==> src/rtl/pipe_skid_reg.sv <==
// pipe_skid_reg: pipeline-stage register with a valid/ready handshake and a
// 2-entry skid buffer (main entry + skid entry). in_ready is a register bit,
// so downstream backpressure never reaches upstream combinationally.
// Optional feature macro: PIPE_SKID_PERF_EN adds the stall_cnt[31:0] port
// and its saturating stall counter; the datapath is identical either way.
//
// Handshake: a payload moves across an interface only on a cycle where both
// valid and ready are 1 at the rising edge (a "fire"). valid never waits on
// ready. Data is ignored when not firing. While out_valid=1 and out_ready=0,
// out_valid and out_data hold steady until the payload is taken.

module pipe_skid_reg #(
   parameter int               WIDTH   = 32,
   parameter logic [WIDTH-1:0] RST_VAL = '0
) (
   input  logic             clk,
   input  logic             rst,
   input  logic             flush,
   input  logic             in_valid,
   output logic             in_ready,
   input  logic [WIDTH-1:0] in_data,
   output logic             out_valid,
   input  logic             out_ready,
   output logic [WIDTH-1:0] out_data,
   output logic [1:0]       occupancy
`ifdef PIPE_SKID_PERF_EN
   ,
   output logic [31:0]      stall_cnt
`endif
);

   // The state encoding is the pair {skid_v, main_v}; skid_v=1 implies main_v=1,
   // so 2'b10 is unreachable. Probing `state` gives the FSM state directly.
   typedef enum logic [1:0] {
      EMPTY = 2'b00,
      ONE   = 2'b01,
      FULL  = 2'b11
   } state_t;

   state_t           state;
   logic [WIDTH-1:0] main_d;
   logic [WIDTH-1:0] skid_d;
   logic             main_v;
   logic             skid_v;
   logic             in_fire;
   logic             out_fire;

   // Decode entry valids and the handshake fires from the state register.
   always_comb begin
      main_v    = state[0];
      skid_v    = state[1];
      out_valid = main_v;
      out_data  = main_d;
      in_ready  = ~skid_v;
      occupancy = {1'b0, main_v} + {1'b0, skid_v};
      in_fire   = in_valid & in_ready;
      out_fire  = out_valid & out_ready;
   end

   // Stage FSM: reset beats flush, flush beats any handshake in the same cycle.
   always_ff @(posedge clk) begin
      if (rst) begin
         state  <= EMPTY;
         main_d <= RST_VAL;
         skid_d <= RST_VAL;
      end else if (flush) begin
         state  <= EMPTY;
         main_d <= RST_VAL;
         skid_d <= RST_VAL;
      end else begin
         case (state)
            EMPTY: begin
               if (in_fire) begin
                  state  <= ONE;
                  main_d <= in_data;
               end
            end
            ONE: begin
               if (in_fire && out_fire) begin
                  main_d <= in_data;
               end else if (in_fire) begin
                  // Downstream stalled: park the new payload behind the head.
                  state  <= FULL;
                  skid_d <= in_data;
               end else if (out_fire) begin
                  state <= EMPTY;
               end
            end
            FULL: begin
               if (out_fire) begin
                  state  <= ONE;
                  main_d <= skid_d;
               end
            end
            default: state <= EMPTY;
         endcase
      end
   end

`ifdef PIPE_SKID_PERF_EN
   // Count cycles where a payload is waiting on downstream; saturates, flush-immune.
   always_ff @(posedge clk) begin
      if (rst) begin
         stall_cnt <= '0;
      end else if (out_valid && !out_ready && (stall_cnt != 32'hFFFF_FFFF)) begin
         stall_cnt <= stall_cnt + 32'd1;
      end
   end
`endif

endmodule

==> config.mk <==
export PLATFORM = asap7
export DESIGN_NAME = pipe_skid_reg
export DESIGN_NICKNAME = d
export VERILOG_FILES = /design/src/rtl/pipe_skid_reg.sv
export SDC_FILE = /design/constraint.sdc
export NUM_CORES = 1
export LEC_CHECK = 0
export BUFFER_PORTS_ARGS = -buffer_cell BUFx2_ASAP7_75t_R
export CAP_MARGIN = 10
export CORE_MARGIN = 0.75
export CORE_UTILIZATION = 41
export CORNER = TC
export CTS_CLUSTER_DIAMETER = 5
export DETAILED_ROUTE_END_ITERATION = 10
export HOLD_SLACK_MARGIN = 2.0
export PLACE_DENSITY_LB_ADDON = 0.2
export SETUP_SLACK_MARGIN = 15.0
export SYNTH_ARGS = -nofsm -noshare
export SYNTH_HDL_FRONTEND = slang
export SYNTH_SLANG_ARGS = --single-unit
==> constraint.sdc <==
# times in ps, capacitances in fF
create_clock -name clk -period 540 [get_ports clk]
set_clock_uncertainty 5 [all_clocks]
set_input_delay 108 -clock clk [delete_from_list [all_inputs] [get_ports clk]]
set_output_delay 108 -clock clk [all_outputs]
set_load 5 [all_outputs]
==> asap7_excerpts/config.mk <==
# From asap7/config.mk (excerpt)
# The design's config.mk overrides what is set with ?=.
export DONT_USE_CELLS          = *x1p*_ASAP7* *xp*_ASAP7*
export DONT_USE_CELLS          += SDF* ICG*
export IO_PLACER_H             ?= M4
export IO_PLACER_V             ?= M5
export MIN_ROUTING_LAYER       ?= M2
export MIN_CLK_ROUTING_LAYER   ?= M4
export MAX_ROUTING_LAYER       ?= M7
==> asap7_excerpts/tech.lef <==
# From asap7/lef/asap7_tech_1x_201209.lef (excerpt)
LAYER M1
  TYPE ROUTING ;
  DIRECTION VERTICAL ;
  PITCH 0.036 ;
  WIDTH 0.018 ;
END M1
LAYER M2
  TYPE ROUTING ;
  DIRECTION HORIZONTAL ;
  WIDTH 0.018 ;
  PITCH 0.045 0.036 ;
END M2
LAYER M3
  TYPE ROUTING ;
  DIRECTION VERTICAL ;
  PITCH 0.036 ;
  WIDTH 0.018 ;
END M3
LAYER M4
  TYPE ROUTING ;
  DIRECTION HORIZONTAL ;
  PITCH 0.048 ;
  WIDTH 0.024 ;
END M4
LAYER M5
  TYPE ROUTING ;
  DIRECTION VERTICAL ;
  PITCH 0.048 ;
  WIDTH 0.024 ;
END M5
LAYER M6
  TYPE ROUTING ;
  DIRECTION HORIZONTAL ;
  PITCH 0.064 ;
  WIDTH 0.032 ;
END M6
LAYER M7
  TYPE ROUTING ;
  DIRECTION VERTICAL ;
  PITCH 0.064 ;
  WIDTH 0.032 ;
  TYPE ROUTING ;
  DIRECTION VERTICAL ;
END M7
# From asap7/lef/asap7sc7p5t_28_R_1x_220121a.lef (excerpt)
SITE asap7sc7p5t
  CLASS CORE ;
  SIZE 0.054 BY 0.270 ;
END asap7sc7p5t
==> asap7_excerpts/setRC.tcl <==
# From asap7/setRC.tcl (excerpt)
# Resistance in kohm and capacitance in fF, per um of wire. Final timing uses extracted values instead.
set_layer_rc -layer M2 -resistance 4.62311E-02 -capacitance 1.84542E-01
set_layer_rc -layer M3 -resistance 3.63251E-02 -capacitance 1.53955E-01
set_layer_rc -layer M4 -resistance 2.03083E-02 -capacitance 1.89434E-01
set_layer_rc -layer M5 -resistance 1.93005E-02 -capacitance 1.71593E-01
set_layer_rc -layer M6 -resistance 1.18619E-02 -capacitance 1.76146E-01
set_layer_rc -layer M7 -resistance 1.25311E-02 -capacitance 1.47030E-01
set_wire_rc -signal -resistance 3.23151E-02 -capacitance 1.73323E-01
set_wire_rc -clock -resistance 5.13971E-02 -capacitance 1.44549E-01
==> asap7_excerpts/cells.lib <==
/* An excerpt, not the whole library; the values are those that the flow read. Cells: for some kinds
   of gate, the type with the most instances after synthesis. It also covers part of the worst setup
   path after layout. Delay tables are given for some arcs of that path, cut to the rows and columns
   near its slews and loads. Where several tables fit an arc's edges, the slowest sets its delay;
   tables that set no delay on this path are left out. All files have the units and conditions of
   the first. Other cells, attributes and tables are omitted. */
/* asap7/lib/NLDM/asap7sc7p5t_AO_RVT_TT_nldm_211120.lib.gz */
library (asap7sc7p5t_AO_RVT_TT_nldm_211120) {
  delay_model : table_lookup;
  capacitive_load_unit (1,ff);
  leakage_power_unit : "1pW";
  time_unit : "1ps";
  voltage_unit : "1V";
  nom_temperature : 25;
  nom_voltage : 0.7;
  operating_conditions (PVT_0P7V_25C) {
    process : 1;
    temperature : 25;
    voltage : 0.7;
  }
  cell (AO21x1_ASAP7_75t_R) {
    area : 0.08748;
    leakage_power () {
      value : 121.333;
    }
    pin (Y) {
      direction : output;
      function : "(A1 * A2) + (B)";
    }
    pin (A1) {
      direction : input;
      capacitance : 0.556025;
    }
    pin (A2) {
      direction : input;
      capacitance : 0.57002;
    }
    pin (B) {
      direction : input;
      capacitance : 0.570737;
    }
  }
}
/* asap7/lib/NLDM/asap7sc7p5t_INVBUF_RVT_TT_nldm_220122.lib.gz */
library (asap7sc7p5t_INVBUF_RVT_TT_nldm_211120) {
  lu_table_template (delay_template_7x7_x1) {
    variable_1 : input_net_transition;
    variable_2 : total_output_net_capacitance;
  }
  cell (BUFx2_ASAP7_75t_R) {
    area : 0.0729;
    pin (Y) {
      direction : output;
      function : "A";
      timing () {
        related_pin : "A";
        timing_sense : positive_unate;
        timing_type : combinational;
        cell_rise (delay_template_7x7_x1) {
          index_1 ("10, 20, 40");
          index_2 ("2.88, 5.76");
          values ( \
            "22.2233, 28.3809", \
            "25.515, 31.5351", \
            "31.04, 37.1229" \
          );
        }
      }
    }
    pin (A) {
      direction : input;
      capacitance : 0.534279;
    }
  }
  cell (INVx1_ASAP7_75t_R) {
    area : 0.04374;
    leakage_power () {
      value : 51.1588;
    }
    pin (Y) {
      direction : output;
      function : "!A";
    }
    pin (A) {
      direction : input;
      capacitance : 0.619928;
    }
  }
}
/* asap7/lib/NLDM/asap7sc7p5t_OA_RVT_TT_nldm_211120.lib.gz */
library (asap7sc7p5t_OA_RVT_TT_nldm_211120) {
  cell (OA211x2_ASAP7_75t_R) {
    area : 0.11664;
    leakage_power () {
      value : 158.446;
    }
    pin (Y) {
      direction : output;
      function : "(A1 * B * C) + (A2 * B * C)";
    }
    pin (A1) {
      direction : input;
      capacitance : 0.488092;
    }
    pin (A2) {
      direction : input;
      capacitance : 0.516908;
    }
    pin (B) {
      direction : input;
      capacitance : 0.393812;
    }
    pin (C) {
      direction : input;
      capacitance : 0.404454;
    }
  }
}
/* asap7/lib/NLDM/asap7sc7p5t_SEQ_RVT_TT_nldm_220123.lib */
library (asap7sc7p5t_SEQ_RVT_TT_nldm_220123) {
  lu_table_template (delay_template_7x7) {
    variable_1 : input_net_transition;
    variable_2 : total_output_net_capacitance;
  }
  cell (DFFHQNx1_ASAP7_75t_R) {
    area : 0.2916;
    leakage_power () {
      value : 229.737;
    }
    pin (QN) {
      direction : output;
      function : "IQN";
      timing () {
        related_pin : "CLK";
        timing_sense : non_unate;
        timing_type : rising_edge;
        cell_fall (delay_template_7x7) {
          index_1 ("20, 40");
          index_2 ("5.76, 11.52, 23.04");
          values ( \
            "76.3841, 97.0178, 135.181", \
            "82.014, 102.663, 140.816" \
          );
        }
      }
    }
    pin (CLK) {
      direction : input;
      capacitance : 0.474736;
    }
    pin (D) {
      direction : input;
      capacitance : 0.558822;
    }
    ff (IQN,IQNN) {
      clocked_on : "CLK";
      next_state : "!D";
    }
  }
}
/* asap7/lib/NLDM/asap7sc7p5t_SIMPLE_RVT_TT_nldm_211120.lib.gz */
library (asap7sc7p5t_SIMPLE_RVT_TT_nldm_211120) {
  lu_table_template (delay_template_7x7_x1) {
    variable_1 : input_net_transition;
    variable_2 : total_output_net_capacitance;
  }
  cell (NOR2x1_ASAP7_75t_R) {
    area : 0.08748;
    leakage_power () {
      value : 82.0628;
    }
    pin (Y) {
      direction : output;
      function : "(!A * !B)";
    }
    pin (A) {
      direction : input;
      capacitance : 1.00136;
    }
    pin (B) {
      direction : input;
      capacitance : 1.01718;
    }
  }
  cell (XOR2x2_ASAP7_75t_R) {
    area : 0.16038;
    pin (Y) {
      direction : output;
      function : "(A * !B) + (!A * B)";
      timing () {
        related_pin : "A";
        timing_sense : negative_unate;
        timing_type : combinational;
        when : "B";
        cell_rise (delay_template_7x7_x1) {
          index_1 ("40, 80");
          index_2 ("1.44, 2.88");
          values ( \
            "42.2355, 46.0374", \
            "49.7168, 53.4988" \
          );
        }
      }
    }
    pin (A) {
      direction : input;
      capacitance : 0.920837;
    }
    pin (B) {
      direction : input;
      capacitance : 0.972031;
    }
  }
}
======== The excerpt's cells in the synthesized netlist ========
instances and area
  cell type                      number  area (sq um)
  DFFHQNx1                       66      19.246
  INVx1                          35      1.531
  AO21x1                         34      2.974
  NOR2x1                         34      2.974
  OA211x2                        33      3.849
  BUFx2                          10      0.729
  XOR2x2                         1       0.160
  types not in the excerpt (11)  86      10.221
  all cells                      299     41.684

======== Slew, load and delay along the final worst setup path ========
With extracted wires. A load is pins plus wire; the timer also models wire resistance, so a delay can differ from the table's value at that load.
start of the path
  kind .................................... reg2out
  clock arrival at the launching flip-flop .. 62.7 ps
arc by arc
  cell type  timing arc  edge in and out  input wire delay (ps)  slew at the input (ps)  fanout  load (fF)  arc delay (ps)  arrival at the output (ps)
  DFFHQNx1   CLK->QN     rise->fall       0.0                    32.6                    7       6.85       83.5            146.2
  XOR2x2     A->Y        fall->rise       0.7                    62.4                    1       0.58       44.1            191.1
  BUFx2      A->Y        rise->rise       0.0                    10.1                    1       5.22       26.9            218.0
at the end point
  data arrival time ....................... 218.6 ps
  data required time ...................... 427.0 ps
  slack ................................... 208.4 ps

==> metrics <==
Seq pwr share=55.7%; post-route design area=slightly below 50 sq um; required time of the critical path=427 ps; worst hold slack=approximately 46 ps; Logic pwr share=12.1%; share of cells above drive strength 1=35.1%; slowest CP cell=DFFHQNx1; routed via count=2736; worst slew pin tran=214 ps; Fin. Hold Viols=0; Syn Area/Cell=about 0.14 sq um; detailed-route DRC error count=0; top post-synthesis cells by area=DFFHQNx1 (46%), OAI22x1 (11%), OA211x2 (9.2%); Max stage delay on crit path=83 ps; fillcell total=557; Placement Rows=37; most frequent cells in the layout=BUFx2 (84), DFFHQNx1 (66), INVx1 (35), NOR2x1 (34), AO21x1 (34); slew margin rel.=33.0%; final wirelength=697 um; most common cell after layout, fill and taps aside=BUFx2; placed cell areas=46.8 sq um; outcome=completed; type of origin of the critical path=flip-flop; Mapped Cells=299; internal power=a little under 200 uW; CTS resizes=0; Final min period=approximately 330 ps; Post-Place Worst Slack=about 200 ps; WS Path Type=reg2out; Storage cell area=19.2 sq um; Slew Limit Fails=0; Detail Placement HPWL=445 um; final setup vio count=0; Hold Crit Class=reg2reg; all-layer global routing usage=6.76%; CP max FO=7; largest net degree at the start of global routing=65; syn nets=336; Root Driver=BUFx2; multi-input gate area in the final layout=18.2 sq um; Top delay family on crit path=flip-flops; Synth top area share=approximately 46%; ANT cells=0; Seq/Total Area, Yosys=46.2%; Setup crit end kind=primary output; Congestion Overflow GR=0; clk slew on worst S/H paths=approximately 33 ps; number of I/O pins=73; DR pass1 iterations=4; clock share of power=32.3%; Starting Density=between 40 and 50%; Port Buffer Count=72; synthesis warning total=1; routed vias/inst=6.20; area delta synth->final=15.7%; Post-CTS Setup Inserts=0; ANT nets after route=0; die area=134 sq um; Pwr Density=5600 nW/um^2; CP arrival=about 220 ps; Sw Pwr=70.9 uW; vias in the first global route=2660; routability cong.=0.501; Clock Tree Buf Depth=2; CTS hold repair buffers=0; total CTS buffers=9; mapped cell area=41.7 sq um; area leader, netlist=DFFHQNx1; TritonCTS clock tree=built; number of library cell types mapped by synthesis=18; Final Util=48.1%; RSZ-0062 raised after global routing=false; WP buf/inv=1; worst skew pair latency=63 ps; mean routed wirelength per cell=1.58 um; Die Wd=11.6 um; Net count, final=399; period utilization=between 60% and 70%; Peak VDD IR=1400 uV; leakage power=40.5 nW; DRT iter0 DRCs=99; Max H-tree Level=3; TNS Setup=0 ps; number of synthesized register bits=66; MaxCap Viol Count=0; first-pass GRT wire length=1180 um; setup ws final=approximately 210 ps; Die Y-Extent=11.6 um; fmax=3020 MHz; Core ar.=100 sq um; Sw Ratio=about a quarter; CTS sink cnt=66; worst path cell trace=XOR2x2 > BUFx2
final timing paths:
check / slack (ps) / startpoint / end / depth (start not counted)
setup / recovery: 208 / state[0]$_SDFFE_PP0P_ / occupancy[0] / 2
setup reg to reg: 231 / state[0]$_SDFFE_PP0P_ / out_data[18]$_SDFFE_PP0P_ / 5
hold / removal: 46 / out_data[7]$_SDFFE_PP0P_ / out_data[7]$_SDFFE_PP0P_ / 1
hold reg to reg: 46 / out_data[7]$_SDFFE_PP0P_ / out_data[7]$_SDFFE_PP0P_ / 1
logic make-up after synthesis:
group                  count (synthesis)  share of synthesized area (%)
buffers and inverters                 60                           10.1
flip-flops                            66                           46.2
XOR/XNOR                               1                          0.385
AO/OA/AOI/OAI                        101                           28.3
AND/OR/NAND/NOR                       71                           15.1
per-layer routing:
metal,share of wire [%],up-vias,routed length [um],track usage [%]
M1,-,1136,-,-
M2,45,1425,317,15.7
M3,42,121,296,11.8
M4,6.5,54,45,2.41
M5,5.5,0,38,3.67
M6,0,0,0,0
M7,0,-,0,0
sequential cells by signal, summed over array words and instances (netlist names):
| signal | cells |
|---|---|
| out_data | 32 |
| skid_d | 32 |
| state | 2 |
layout make-up:
cell class,count,area share (%)
timing repair buffer,77,11.8
clock inverter,1,0.151
clock buffer,15,2.72
multi-input combinational,173,37.8
tap,74,4.47
sequential,66,39.9
inverter,35,3.17
synth_stat cells:
| cell type | number |
|---|---|
| OR4x1 | 1 |
| AOI211x1 | 1 |
| BUFx2 | 10 |
| AO21x1 | 34 |
| INVx1 | 35 |
| AND2x2 | 1 |
| BUFx6f | 2 |
| NOR2x1 | 34 |
| OA211x2 | 33 |
| NOR2x2 | 1 |
| OR3x1 | 1 |
| BUFx3 | 10 |
| XOR2x2 | 1 |
| BUFx12f | 3 |
| DFFHQNx1 | 66 |
| OAI22x1 | 32 |
| OAI21x1 | 1 |
| NAND2x1 | 33 |
metrics by stage:
stage | total power, mW | instances
2_1_floorplan | 0.181 | 299
3_3_place_gp | 0.189 | 425
3_5_place_dp | 0.190 | 425
4_1_cts | 0.272 | 441
5_1_grt | 0.278 | 441
6_report | 0.270 | 441
power groups by stage:
stage | Clock (mW) | Sequential, mW | Combinational [mW]
floorplan | 0 | 0.156 | 0.0243
global placement | 0 | 0.157 | 0.0327
detailed placement | 0 | 0.157 | 0.0328
CTS | 0.0885 | 0.150 | 0.0329
global route | 0.0932 | 0.150 | 0.0343
finish | 0.0871 | 0.150 | 0.0326
No activity file was read; power rests on OpenSTA's default activity.
